`src/rtl/mult_iter_if.sv`:
```
// Operand/result handshake bundle for the iterative multiplier.
interface mult_iter_if #(
    parameter int W = 8
);
    logic             in_valid;
    logic             in_ready;
    logic [W-1:0]     x;
    logic [W-1:0]     y;
    logic             sgn;
    logic             out_valid;
    logic             out_ready;
    logic [2*W-1:0]   p;

    modport master (
        output in_valid, x, y, sgn, out_ready,
        input  in_ready, out_valid, p
    );

    modport slave (
        input  in_valid, x, y, sgn, out_ready,
        output in_ready, out_valid, p
    );
endinterface

```
`src/rtl/mult_iter.sv`:
```
// Iterative shift-add multiplier retiring BPC multiplier bits per cycle,
// signed (two's complement) or unsigned, with a valid/ready handshake.
module mult_iter #(
    parameter int W   = 8,
    parameter int BPC = 2
) (
    input  logic       clk,
    input  logic       rst_n,
    mult_iter_if.slave bus
);
    localparam int N  = W / BPC;
    localparam int CW = (N > 1) ? $clog2(N) : 1;

    generate
        if ((W < 2) || (BPC < 1) || ((W % BPC) != 0)) begin : g_bad_cfg
            $error("mult_iter: illegal W/BPC configuration");
        end
    endgenerate

    typedef enum logic [1:0] {
        IDLE = 2'd0,
        RUN  = 2'd1,
        DONE = 2'd2
    } state_e;

    state_e           state_q, state_d;
    logic [CW-1:0]    cnt_q, cnt_d;
    logic [2*W-1:0]   acc_q, acc_d;
    logic [2*W-1:0]   mcand_q, mcand_d;
    logic [W-1:0]     mplier_q, mplier_d;
    logic             sgn_q, sgn_d;
    logic [2*W-1:0]   p_q, p_d;
    logic             in_ready_q, in_ready_d;
    logic             out_valid_q, out_valid_d;
    logic [2*W-1:0]   sum_s;
    logic [2*W-1:0]   term_s;
    logic             last_s;

    assign last_s = (cnt_q == CW'(N - 1));

    // Partial sum for this cycle; in signed mode the multiplier MSB carries negative weight.
    always_comb begin
        sum_s  = acc_q;
        term_s = '0;
        for (int j = 0; j < BPC; j++) begin
            term_s = mcand_q << j;
            if (mplier_q[j]) begin
                if (sgn_q && last_s && (j == BPC - 1)) begin
                    sum_s = sum_s - term_s;
                end else begin
                    sum_s = sum_s + term_s;
                end
            end else begin
                sum_s = sum_s;
            end
        end
    end

    // Next-state and datapath update for the IDLE/RUN/DONE controller.
    always_comb begin
        state_d     = state_q;
        cnt_d       = cnt_q;
        acc_d       = acc_q;
        mcand_d     = mcand_q;
        mplier_d    = mplier_q;
        sgn_d       = sgn_q;
        p_d         = p_q;
        in_ready_d  = in_ready_q;
        out_valid_d = out_valid_q;
        case (state_q)
            IDLE: begin
                if (bus.in_valid) begin
                    state_d    = RUN;
                    cnt_d      = '0;
                    acc_d      = '0;
                    mcand_d    = {{W{bus.sgn & bus.x[W-1]}}, bus.x};
                    mplier_d   = bus.y;
                    sgn_d      = bus.sgn;
                    in_ready_d = 1'b0;
                end else begin
                    state_d = IDLE;
                end
            end
            RUN: begin
                acc_d    = sum_s;
                mcand_d  = mcand_q << BPC;
                mplier_d = mplier_q >> BPC;
                if (last_s) begin
                    state_d     = DONE;
                    cnt_d       = '0;
                    p_d         = sum_s;
                    out_valid_d = 1'b1;
                end else begin
                    cnt_d = cnt_q + CW'(1);
                end
            end
            DONE: begin
                // Consumption returns to IDLE; acceptance is only possible from the next cycle.
                if (bus.out_ready) begin
                    state_d     = IDLE;
                    out_valid_d = 1'b0;
                    in_ready_d  = 1'b1;
                end else begin
                    state_d = DONE;
                end
            end
            default: begin
                state_d     = IDLE;
                in_ready_d  = 1'b1;
                out_valid_d = 1'b0;
            end
        endcase
    end

    // State and datapath registers with synchronous active-low reset.
    always_ff @(posedge clk) begin
        if (!rst_n) begin
            state_q     <= IDLE;
            cnt_q       <= '0;
            acc_q       <= '0;
            mcand_q     <= '0;
            mplier_q    <= '0;
            sgn_q       <= 1'b0;
            p_q         <= '0;
            in_ready_q  <= 1'b1;
            out_valid_q <= 1'b0;
        end else begin
            state_q     <= state_d;
            cnt_q       <= cnt_d;
            acc_q       <= acc_d;
            mcand_q     <= mcand_d;
            mplier_q    <= mplier_d;
            sgn_q       <= sgn_d;
            p_q         <= p_d;
            in_ready_q  <= in_ready_d;
            out_valid_q <= out_valid_d;
        end
    end

    assign bus.in_ready  = in_ready_q;
    assign bus.out_valid = out_valid_q;
    assign bus.p         = p_q;
endmodule

```
`src/flat_wrapper.sv`:
```
// flat-port wrapper written by rule: the top's interface ports become plain ports
module mult_iter_flat 
#(
    parameter int W   = 8,
    parameter int BPC = 2
)
  (clk, rst_n, bus_in_valid, bus_x, bus_y, bus_sgn, bus_out_ready, bus_in_ready, bus_out_valid, bus_p);
  mult_iter_if #(.W(W)) bus_i ();
  input  logic clk;
  input  logic rst_n;
  input wire logic [$bits(bus_i.in_valid)-1:0] bus_in_valid;
  input wire logic [$bits(bus_i.x)-1:0] bus_x;
  input wire logic [$bits(bus_i.y)-1:0] bus_y;
  input wire logic [$bits(bus_i.sgn)-1:0] bus_sgn;
  input wire logic [$bits(bus_i.out_ready)-1:0] bus_out_ready;
  output wire logic [$bits(bus_i.in_ready)-1:0] bus_in_ready;
  output wire logic [$bits(bus_i.out_valid)-1:0] bus_out_valid;
  output wire logic [$bits(bus_i.p)-1:0] bus_p;
  assign bus_i.in_valid = bus_in_valid;
  assign bus_i.x = bus_x;
  assign bus_i.y = bus_y;
  assign bus_i.sgn = bus_sgn;
  assign bus_i.out_ready = bus_out_ready;
  assign bus_in_ready = bus_i.in_ready;
  assign bus_out_valid = bus_i.out_valid;
  assign bus_p = bus_i.p;
  mult_iter #(.W(W), .BPC(BPC)) u_core (.clk(clk), .rst_n(rst_n), .bus(bus_i));
endmodule
```
`config.mk`:
```
export PLATFORM = ihp-sg13g2
export DESIGN_NAME = mult_iter_flat
export DESIGN_NICKNAME = d
export VERILOG_FILES = /design/src/rtl/mult_iter_if.sv /design/src/rtl/mult_iter.sv /design/src/flat_wrapper.sv
export SDC_FILE = /design/constraint.sdc
export NUM_CORES = 1
export LEC_CHECK = 0
export ABC_AREA = 1
export BUFFER_PORTS_ARGS = -buffer_cell sg13g2_buf_2
export CORE_ASPECT_RATIO = 1.5
export CORE_MARGIN = 20
export CORE_UTILIZATION = 55
export DETAILED_ROUTE_END_ITERATION = 16
export GPL_TIMING_DRIVEN = 0
export PLACE_DENSITY_LB_ADDON = 0.25
export SYNTH_ARGS = -nofsm -noshare
export SYNTH_HDL_FRONTEND = slang
export SYNTH_SLANG_ARGS = --single-unit
export TNS_END_PERCENT = 20
```
`constraint.sdc`:
```
create_clock -name clk -period 3.01 [get_ports clk]
set_input_delay 0.4515 -clock clk [delete_from_list [all_inputs] [get_ports clk]]
set_output_delay 0.4515 -clock clk [all_outputs]
set_load 0.01 [all_outputs]
```
### Word-level counts from Yosys, hierarchy flattened

Cells that the tools add are included.

* flip-flop bits (word level): 63
* latch bits: 0
* memory bits (writable): 0
* memory bits (read-only): 0
* logic and storage cells: 52
* memories kept: 0

* add/subtract/negate cells: 4
* $mul: 0
* divide/modulo/power cells: 0
* $lt $le $gt $ge: 0
* equality and inequality tests: 6
* shift operators: 0
* mux-type cells: 22
* bitwise operators: 3
* reduce and logical (&&, ||, !) cells: 8

Operator list (number)
* $mux 16: 5
* $pmux 16 s2: 2
* $add 16x16->16: 2
* $pmux 8 s2: 1
* $sub 16x16->16: 1
* $mux 2: 4
* $mux 8: 1
* $pmux 1 s3: 2
* $pmux 2 s3: 1
* $reduce_and 2->1: 3
* $reduce_and 3->1: 2
* $mux 1: 5
* $eq 2x2->1 const B: 2
* $ne 2x2->1 const B: 2
* $pmux 2 s2: 1
* $add 2x1->2 const B: 1
* $eq 2x1->1 const B: 1
* $logic_not 2->1: 1
* $ne 2x1->1 const B: 1
* $not 1->1: 2
* $reduce_bool 2->1: 1
* $and 1x1->1: 1
* $logic_and 1x1->1: 1

### Longest topological paths before layout

Gate-level depths: netlist (run 1).

* depth after elaboration: 6
* gate-level depth with buffers: 33
* depth with buffers taken out: 32

### Worst setup path after synthesis (run 1)

OpenSTA, ideal clock, no wires.

* kind: reg-to-reg
* from: register u_core.mcand_q[0]
* to: register u_core.acc_q[15]
* setup time: 0.126 ns
* data arrival time: 2.044 ns
* slack: 0.840 ns
* stages on the path, launching flop included: 30
* path through: dfrbpq_1 -> buf_8 -> nand2_2 -> o21ai_1 -> nand2_2 -> nand2_2 -> nand2_2 -> nand2_2 -> nand2_2 -> nand2_2 -> nand3_1 -> nand2_1 -> nand2_2 -> nand2_2 -> nand3_1 -> nand2_2 -> nand3_1 -> nand3_1 -> nand2_2 -> xnor2_1 -> nand3_1 -> nand2_2 -> nand3_1 -> nand2_2 -> nand3_1 -> nand2_2 -> nand2_2 -> nand2_2 -> nand3_1 -> a21oi_1

* word-level cells in the longest chain between the ends: 6
* elaborated cells between the ends (all ways): 7
* those cells by class: add/sub (3); mux (4)

Ends and longest elaborated chain
* start, declared: line mult_iter.sv:29 `logic [2*W-1:0] mcand_q, mcand_d;`
* start signal, assigned: line mult_iter.sv:131 `mcand_q <= mcand_d;`
* $add 16x16->16: line mult_iter.sv:51 `sum_s = sum_s + term_s;`
* $mux 16: line mult_iter.sv:47 `if (mplier_q[j]) begin`
* $add 16x16->16 / $sub 16x16->16 (equally long branches): line mult_iter.sv:51, mult_iter.sv:49
* $mux 16: line mult_iter.sv:48 `if (sgn_q && last_s && (j == BPC - 1)) begin`
* $mux 16 (*): line mult_iter.sv:47
* $pmux 16 s2 (*): line mult_iter.sv:70 `case (state_q)`
* end signal, assigned: line mult_iter.sv:120 `acc_q <= '0;`
* end signal, assigned: line mult_iter.sv:130 `acc_q <= acc_d;`
* end, declared: line mult_iter.sv:28 `logic [2*W-1:0] acc_q, acc_d;`

Mark *: on every way between the ends. The rest lies on a longest branch, timed or not.
A chain may end at the register's enable or synchronous reset.

### Final worst setup path (run 1)

* from: register u_core.cnt_q[1]
* to: register u_core.acc_q[14]

* word-level cells in the longest chain between the ends: 5

Ends and longest elaborated chain
* start, declared: line mult_iter.sv:27 `logic [CW-1:0] cnt_q, cnt_d;`
* start signal, assigned: line mult_iter.sv:129 `cnt_q <= cnt_d;`
* $eq 2x2->1: line mult_iter.sv:39 `assign last_s = (cnt_q == CW'(N - 1));`
* $logic_and 1x1->1
* $mux 16: line mult_iter.sv:48
* $mux 16: line mult_iter.sv:47
* $pmux 16 s2: line mult_iter.sv:70

Every way passes these cells.

==> results of run 1 <==
-- final cells by class --
| cell class | count | area share, % |
|---|---|---|
| plain buffers | 33 | 2.67 |
| clock buffers | 17 | 7.60 |
| clock inverters | 1 | 0.0552 |
| inverters | 70 | 3.96 |
| multi-input cells | 481 | 44.7 |
| flip-flops and latches | 63 | 31.3 |
| tie cells | 63 | 4.64 |
| repair buffers | 60 | 5.10 |
-- cells by family after synthesis --
kind of cell	Yosys count	synth area share [%]
AO/OA/AOI/OAI	145	17.3
XOR/XNOR	29	5.17
buffers and inverters	103	8.02
flip-flops	63	37.9
other	1	0.0891
AND/OR/NAND/NOR	307	31.5
-- placed cells by master (no fill, tap or decap) --
cell type	instances
tiehi	63
nand2_2	36
nor3_2	1
inv_1	66
nand2_1	127
nand3b_1	2
buf_2	41
a21oi_1	72
xor2_1	8
buf_8	2
buf_1	51
xnor2_1	21
nand2b_1	29
inv_2	5
nor2_1	44
nand3_1	39
nor2b_1	10
or2_1	7
nor3_1	5
a21oi_2	2
and3_1	1
and2_1	4
o21ai_1	44
a221oi_1	8
a22oi_1	14
nor2b_2	2
a21o_1	5
buf_16	16
dfrbpq_1	63
-- layer usage --
| layer | vias up | track usage (%) | wire length, um |
|---|---|---|---|
| Metal1 | 2370 | - | - |
| Metal3 | 225 | 13.5 | 6990 |
| Metal2 | 2102 | 26.7 | 9710 |
| Metal5 | - | 0 | 0 |
| Metal4 | 0 | 0.175 | 1420 |
-- sequential cells by signal, summed over array words and instances, names as in the netlist --
register	count
u_core.sgn_q	1
u_core.mplier_q	8
u_core.bus.out_valid	1
u_core.acc_q	16
u_core.mcand_q	16
u_core.state_q	2
u_core.bus.p	16
u_core.cnt_q	2
u_core.bus.in_ready	1
-- Yosys cell counts (7+ instances only) --
cell      count  share of area (%)
or2_1         7               0.78
buf_1        28                2.5
nand2_2      36                4.8
nand2_1     127                 11
o21ai_1      44                4.9
a22oi_1      14                1.9
dfrbpq_1     63                 38
xnor2_1      21                3.7
a221oi_1      8                1.4
nand3_1      39                4.3
nor2_1       44                3.9
nand2b_1     29                3.2
nor2b_1      10                1.1
a21oi_1      72                8.0
xor2_1        8                1.4
inv_1        65                4.3
-- power by group through the flow --
stage	clock, mW	sequential (mW)	combinational, mW
after floorplan	0	1.21	0.363
after global placement	0	1.22	0.441
after detailed placement	0	1.22	0.476
after CTS	1.12	1.21	0.484
after global routing	1.15	1.21	0.544
final	1.10	1.21	0.492
-- critical path, stage by stage, from the launching register on --
cell and delay (ns):
dfrbpq_1 0.20, inv_2 0.04, nor3_2 0.28, a21oi_2 0.09
a22oi_1 0.12, nand2b_1 0.12, a21oi_2 0.08, o21ai_1 0.18
nand2_1 0.10, nand2_2 0.05, nand2_2 0.06, nand2_2 0.05
nand2_2 0.05, nand2_2 0.05, nand2_2 0.06, nand2b_1 0.07
a21oi_1 0.07, nand2b_1 0.05, nand2_1 0.09, o21ai_1 0.14
nand3_1 0.14, nand2_1 0.08, nand2_1 0.06, nand2_1 0.04
nand3_1 0.13, nand3_1 0.07, a21oi_1 0.06
-- worst max-delay path by stage --
stage / startpoint / end / slack (ns) / cells past startpoint
detailed placement: u_core.cnt_q[1] / u_core.bus.p[14] / 0.41 / 26
finish: u_core.cnt_q[1] / u_core.acc_q[14] / 0.36 / 26
global placement: u_core.cnt_q[1] / u_core.bus.p[14] / 0.51 / 26
CTS: u_core.cnt_q[1] / u_core.acc_q[15] / 0.39 / 27
floorplan: u_core.mcand_q[0] / u_core.acc_q[15] / 0.84 / 29
global route: u_core.cnt_q[0] / u_core.bus.p[14] / 0.04 / 26
==> metrics.txt, run 1 <==
HPWL Detailed=14200 um; switch share=between 20% and 30%; Final Hold Violating Endpoints=0; CTS Sinks=63; Clock Latency Late Sink=0.30 ns; area grow syn2layout=21.0%; fmax=about 0.38 GHz; Seq. cell area=3090 sq um; Final Util=69.4%; YS warnings=1; Design Power=2.80 mW; Netlist Area Pre-Place=8150 sq um; Int Power=between 2 and 2.5 mW; Setup Crit Path Kind=reg2reg; Pwr Density=285 nW/um^2; Wirelength per Cell=23.0 um; n_diodes=0; Worst Skew=about 0.0050 ns; fillers=~750; placed inst area=a little over 9000 sq um; CP Launch Type=flip-flop; P_sw=roughly 630 uW; vias in the first global route=between 4000 and 5000; hold path cells=2; Die ar.=about 26000 sq um; min-delay src=u_core.bus.out_valid; drt pass-1 iters=4; status=finished, violations left; routed vias=4697; CTS max path bufs=2; Cells after DPL=770; I/O Buffers=37; failing checks=max-fanout violations; TritonCTS buffer count=17; core area=roughly 14000 sq um; worst r2r path cells=26; DRC=0; setup tns final=0 ns; reg-to-reg setup timing slack=approximately 0.36 ns; sequential power share=between 40% and 50%; row cnt=38; first-pass GRT wire length=around 28000 um; CTS tree=done; max-fanout violation count=1; Seq/Total Area, Yosys=between 30% and 40%; NumNets Final=810; CTS clk-pin slew, worst paths=around 0.030 ns; Hold EP=u_core.bus.out_valid; clock root cell=buf_8; max_cap viols=0; RSZ-0062 raised after global routing=false; CTS resizes=0; proportion of layout cells with a drive suffix above 1=13.3%; Layout Cells excl Fill=between 700 and 800; fin. max-slew vios=0; die width=around 140 um; GRT Total Usage=a little under 10%; Starting Density=approximately 57%; CTS HTree Levels=4; worst setup margin=between 0.3 and 0.4 ns; DRT antenna net count=0; main flop type after synthesis=dfrbpq_1; Crit Path Max Fanout=7; reg-to-reg endpoint=u_core.acc_q[14]; Synth Register Bits=63; DR iter-0 viols=around 370; # IOs=39; synthesized instance count=between 600 and 700; grt total ovfl=0; largest net degree at the start of global routing=17; Tcrit/Tclk final=between 80% and 90%; Synth cell types=28; Final Setup Violations=0; Final Cell Area=between 9000 and 10000 sq um; initial antenna violation count=0; tapcell count=0; Critical Path End Type=flip-flop; worst hold path type=reg2reg; Peak VDD IR=about 3500 uV; Placer Congestion=0.518; DIE HEIGHT=roughly 190 um; hold-fix buffers at CTS=0; worst hold slack=0.313 ns; reg2reg start=u_core.cnt_q[1]; post-CTS setup buffers=0; Routed WL=~18000 um; worst-margin pin slew=between 0.4 and 0.5 ns; multi-input logic area=4400 sq um; setup slack at placement=between 0.4 and 0.5 ns; Worst EP required=3.18 ns; Clock Power Share=just under 40%; combinational power share=between 10% and 20%; crit path time final=~2.7 ns; Arrival @ worst endpoint=between 2 and 3 ns; via/cell ratio=a little under 6; Max-slew headroom=between 80% and 90%; Leakage=~330 nW; syn avg cell area=roughly 13 sq um
Note: power is estimated with default switching activity, not from simulation.
==> run 2, diff against run 1 <==
==> constraint.sdc (replaced) <==
create_clock -name clk -period 2.4 [get_ports clk]
set_input_delay 0.36 -clock clk [delete_from_list [all_inputs] [get_ports clk]]
set_output_delay 0.36 -clock clk [all_outputs]
set_load 0.05 [all_outputs]
==> run 2 against run 1 <==
  * The run ends with max-fanout violations, negative setup slack unresolved
  * Routed wire length grew 4.1%
  * Clock-buffer cell count stayed put
  * Sequential cell count unchanged
  * Register-to-register slack got worse by 0.57 ns
  * Worst setup slack got worse by 0.57 ns
  * Die area unchanged
  * Clock skew is essentially flat
  * Fmax up 1.6%
  * Critical path type unchanged
  * Highest routed layer unchanged
==> metrics.txt, run 2 (synthesis gave the netlist of run 1 again) <==
status=finished, violations left; failing checks=max-fanout violations, negative setup slack; routed vias=4939 (+5.2%); Worst setup endpoint=u_core.acc_q[15]; Pwr Density=348 nW/um^2 (+22%); max_cap viols=0 (unchanged); multi-input logic area=4460 sq um (+1.3%); n_diodes=0 (unchanged); Crit Path Max Fanout=3 (-4); RSZ-0062 raised after global routing=true; largest net degree at the start of global routing=17 (unchanged); tapcell count=0 (unchanged); setup slack at placement=-0.197 ns (-0.610 ns); most common cell after layout, fill and taps aside=nand2_1; Clock Latency Late Sink=0.30 ns (about the same); reg-to-reg endpoint=u_core.acc_q[15]; CP max-delay cell=dfrbpq_2; Routed WL=18900 um (+4.1%); initial antenna violation count=0 (unchanged); NumNets Final=861 (+6.3%); HPWL Detailed=14200 um (unchanged); fin. max-slew vios=0 (unchanged); DRC=0 (unchanged); DR iter-0 viols=428 (+15%); row cnt=38 (unchanged); I/O Buffers=37 (unchanged); Max-slew headroom=81.4% (+0.53 points); worst hold path type=in2reg; CP Launch Type=flip-flop; CTS Sinks=63 (unchanged); hold path cells=3 (+1); Worst Skew=0.00542 ns (+0.000431 ns); Starting Density=57.4% (unchanged); GRT Total Usage=9.95% (+0.27 points); core area=14200 sq um (unchanged); Crit path depth=30 (+15%); CTS tree=done; fillers=693 (-7.1%); first-pass GRT wire length=29100 um (+3.0%); Critical Path End Type=flip-flop; most frequent cells in the layout=nand2_1, buf_1, a21oi_1, inv_1, tiehi; Buf+Inv Stages, Crit Path=2 (+1); worst setup margin=-0.209 ns (-0.568 ns); Worst EP required=2.57 ns (-0.61 ns); vias in the first global route=4383 (+3.2%); via/cell ratio=5.89 (-1.2%); Final Hold Violating Endpoints=0 (unchanged); Leakage=310 nW (-5.0%); Placer Congestion=0.518 (unchanged); Die ar.=26300 sq um (unchanged); worst-margin pin slew=0.466 ns (-0.0134 ns); reg2reg start=u_core.acc_q[0]; Setup crit start=u_core.acc_q[0]; CTS max path bufs=2 (unchanged); die width=139 um (unchanged); grt total ovfl=0 (unchanged); Final Cell Area=10300 sq um (+4.3%); proportion of layout cells with a drive suffix above 1=15.3% (+1.9 points); Setup Crit Path Kind=reg2reg; Final Setup Violations=11 (+11); DRT antenna net count=0 (unchanged); worst r2r path cells=30 (+15%); placed inst area=9100 sq um (unchanged); reg-to-reg setup timing slack=-0.21 ns (-0.57 ns); TritonCTS buffer count=17 (unchanged); fmax=0.383 GHz (+1.6%); most used cell, CP=nand2_2; Arrival @ worst endpoint=2.77 ns (-0.05 ns); Seq. cell area=3100 sq um (+0.35%); drt pass-1 iters=4 (unchanged); crit path time final=2.61 ns (-0.0421 ns); Tcrit/Tclk final=109% (+21 points); CTS clk-pin slew, worst paths=0.03 ns (about the same); clock root cell=buf_8; Wirelength per Cell=22.5 um (-2.3%); # IOs=39 (unchanged); worst hold slack=0.277 ns (-0.0363 ns); max-fanout violation count=1 (unchanged); Worst path max stage delay=0.19 ns (-0.09 ns); delay-heaviest family, CP=simple AND/OR/NAND/NOR gates; DIE HEIGHT=189 um (unchanged); CTS HTree Levels=4 (unchanged); area grow syn2layout=26.2%; Peak VDD IR=6180 uV (+77%)
## run 2: area by class of cell
| cell class | count | area share, % |
|---|---|---|
| clock inverters | 1 | 0.0529 |
| inverters | 70 | 3.81 |
| plain buffers | 32 | 2.33 |
| flip-flops and latches | 63 | 30.1 |
| repair buffers | 112 | 8.59 |
| clock buffers | 17 | 7.29 |
| tie cells | 63 | 4.45 |
| multi-input cells | 481 | 43.4 |
## run 2: worst min path at each step
stage,startpoint,end
2_1_floorplan,u_core.sgn_q,u_core.sgn_q
5_1_grt,bus_x[0],u_core.mcand_q[0]
3_3_place_gp,u_core.sgn_q,u_core.sgn_q
6_report,bus_x[0],u_core.mcand_q[0]
3_5_place_dp,u_core.sgn_q,u_core.sgn_q
4_1_cts,bus_x[0],u_core.mcand_q[0]
## run 2: per-layer routing
| metal | wire length (um) | vias to the layer above | track usage, % |
|---|---|---|---|
| Metal1 | - | 2476 | - |
| Metal4 | 1950 | 0 | 0.770 |
| Metal3 | 7150 | 283 | 13.7 |
| Metal5 | 0 | - | 0 |
| Metal2 | 9760 | 2180 | 27.0 |
## run 2: metrics by stage
stage	util, %	power [mW]	TNS [ns]	instances
final	72.4	3.58	-1.19	839
after global placement	62.9	2.09	-0.500	747
after global routing	72.4	3.71	-3.61	839
after floorplan	-	1.98	0	710
after detailed placement	64.1	2.13	-1.06	770
after CTS	71.4	3.57	-0.489	823
## run 2: tightest hold or removal path, delay by kind of cell
family / cells / cell delay (ns)
AND/OR/NAND/NOR: 1 / 0.04
buffers and inverters: 1 / 0.06
AO/OA/AOI/OAI: 1 / 0.08
## run 2: power breakdown
group | switching (mW) | internal (mW)
registers | 0.0268 | 1.49
clock network | 0.387 | 0.997
logic | 0.413 | 0.263
total | 0.826 | 2.75
## run 2: repair_timing
item,4_1_cts,5_1_grt
setup endpoints to repair,8,14
hold buffers,0,0
pin swaps,25,20
setup buffers,35,17
resized for setup,10,13
==> run 3, diff against run 2 <==
- PLACE_DENSITY: default -> 0.78
- PLACE_DENSITY_LB_ADDON: 0.25 -> default
==> run 3 against run 2 <==
  * Critical path type unchanged
  * Combinational power decreased by 3.0%
  * Largest cell class unchanged
  * Clock skew rose by 0.0028 ns
  * Via count shrank 1.2%
  * The run still ends with max-fanout violations, negative setup slack unresolved
  * Non-clock buffer count fell by 5
  * Hold slack worse by 0.0076 ns
  * Design area decreased by 0.62%
  * Sequential share of layout area grew 0.17 points
  * Critical path depth increased by 1
==> metrics.txt, run 3 (synthesis gave the netlist of run 1 again) <==
vias in the first global route=4384 (+0.023%); CTS HTree Levels=4 (unchanged); # IOs=39 (unchanged); switch share=22.9% (-0.16 points); NumNets Final=856 (-0.58%); DRC=0 (unchanged); Pwr Density=348 nW/um^2 (about the same); CTS max path bufs=2 (unchanged); drt pass-1 iters=5 (+1); Seq. cell area=3100 sq um (about the same); area grow syn2layout=25.4%; clock root cell=buf_8; Starting Density=57.4% (unchanged); Die ar.=26300 sq um (unchanged); Routed WL=19100 um (+1.2%); Routed Metal4 length=1730 um (-12%); multi-input logic area=4430 sq um (-0.69%); combinational power share=18.4% (-0.5 points); DR iter-0 viols=357 (-17%); max-fanout violation count=1 (unchanged); Setup Crit Path Kind=reg2reg; routed vias=4879 (-1.2%); largest net degree at the start of global routing=17 (unchanged); GR Util Metal2=28.1% (+1.2 points); GRT busiest layer=Metal2; Tcrit/Tclk final=106% (-2.4 points); TritonCTS buffer count=17 (unchanged); Metal3 WL=7290 um (+2.0%); worst setup margin=-0.152 ns (+0.0571 ns); GRT Total Usage=9.98% (+0.030 points); sequential power share=42.8% (+0.3 points); WL Metal2=10100 um (+3.1%); Worst Skew=0.00824 ns (+0.00283 ns); row cnt=38 (unchanged); worst hold path type=in2reg; max_cap viols=0 (unchanged); Worst path max stage delay=0.19 ns (about the same); via/cell ratio=5.85 (-0.62%); Clock Power Share=38.8% (about the same); first-pass GRT wire length=29300 um (+0.77%); fillers=672 (-3.0%); I/O Buffers=37 (unchanged); Design Power=3.56 mW (-0.58%); Final Util=71.9% (-0.45 points); Int Power=2.74 mW (-0.37%); tapcell count=0 (unchanged); fmax=0.392 GHz (+2.2%); Wirelength per Cell=22.9 um (+1.8%); CTS tree=done; Crit Path Max Fanout=4 (+1); Placer Congestion=0.519 (about the same); proportion of layout cells with a drive suffix above 1=14.3% (-0.99 points); Worst EP required=2.56 ns (about the same); Arrival @ worst endpoint=2.71 ns (-0.06 ns); status=finished, violations left; RSZ-0062 raised after global routing=true; worst-margin pin slew=0.480 ns (+0.0133 ns); Leakage=316 nW (+2.2%); fin. max-slew vios=0 (unchanged); CP max-delay cell=dfrbpq_2; grt total ovfl=0 (unchanged); CTS clk-pin slew, worst paths=0.03 ns (about the same); P_sw=816 uW (-1.3%); die width=139 um (unchanged); failing checks=max-fanout violations, negative setup slack; worst r2r path cells=31 (+3.3%); Critical Path End Type=flip-flop; Final Hold Violating Endpoints=0 (unchanged); most common cell after layout, fill and taps aside=nand2_1; DIE HEIGHT=189 um (unchanged); grt Metal3 use=13.1% (-0.62 points); most frequent cells in the layout=nand2_1, buf_1, a21oi_1, inv_1, tiehi; CP Launch Type=flip-flop; CTS Sinks=63 (unchanged); most used cell, CP=nand2_2; HPWL Detailed=14400 um (+1.5%); hold path cells=3 (unchanged); Peak VDD IR=9150 uV (+48%); Final Setup Violations=12 (+1); Clock Latency Late Sink=0.30 ns (about the same); crit path time final=2.55 ns (-0.0571 ns); DRT antenna net count=0 (unchanged); initial antenna violation count=0 (unchanged); core area=14200 sq um (unchanged); n_diodes=0 (unchanged); Metal4 Track Usage GR=0.560% (-0.21 points); Max-slew headroom=80.9% (-0.53 points)
run 3: changes by cell type in the layout (fill, tap and decap cells not counted), moves of 2 or more:
cell,previous run,this run
buf_1,101,95
nor2b_2,4,2
nand2_1,118,122
nor2b_1,8,10
nand2_2,45,41
run 3: power groups by stage:
stage          registers, mW  clock network (mW)  logic (mW)
2_1_floorplan           1.53                   0       0.456
3_3_place_gp            1.53                   0       0.557
3_5_place_dp            1.53                   0       0.601
4_1_cts                 1.52                1.39       0.633
5_1_grt                 1.53                1.44       0.723
6_report                1.52                1.38       0.655
run 3: repair_timing:
action	in CTS	in global routing
pin swaps	18	18
setup buffers	32	15
hold buffers	0	0
setup endpoints to repair	8	13
gates resized for setup	4	9
run 3: critical path, delay by kind of cell (launching register included):
kind	cells	cell delay (ns)
DFF	1	0.19
AOI/OAI and AO/OA	2	0.22
buffers and inverters	1	0.09
and+or+nand+nor	28	1.89
run 3: worst paths after layout:
kind	from	endpoint	slack, ns
worst max-delay path	u_core.acc_q[0]	u_core.acc_q[15]	-0.15
worst min-delay path	bus_x[0]	u_core.mcand_q[0]	0.27
worst max register to register	u_core.acc_q[0]	u_core.acc_q[15]	-0.15
worst min register to register	u_core.bus.in_ready	u_core.bus.in_ready	0.32
run 3: metal layers:
metal	share of wire, %	vias to the layer above
Metal2	53	2174
Metal1	-	2456
Metal3	38	249
Metal4	9.0	0
Metal5	0	-
run 3: area by class of cell:
cell class                      count  area share [%]
Sequential cell                    63            30.3
Clock inverter                      1          0.0533
Inverter                           70            3.82
Tie cell                           63            4.47
Buffer                             32            2.34
Timing Repair Buffer              107            8.36
Clock buffer                       17            7.33
Multi-Input combinational cell    481            43.3
run 3: per-stage QoR:
step           area, sq um  hold WS (ns)  setup TNS, ns  setup slack, ns  std cells
5_1_grt              10200         0.248          -4.02           -0.410        834
3_3_place_gp          8930         0.294         -0.560           -0.111        747
2_1_floorplan         8600         0.281              0            0.230        710
6_report             10200         0.269          -1.19           -0.152        834
3_5_place_dp          9100         0.309         -0.986           -0.190        770
4_1_cts              10100         0.252         -0.773           -0.119        820
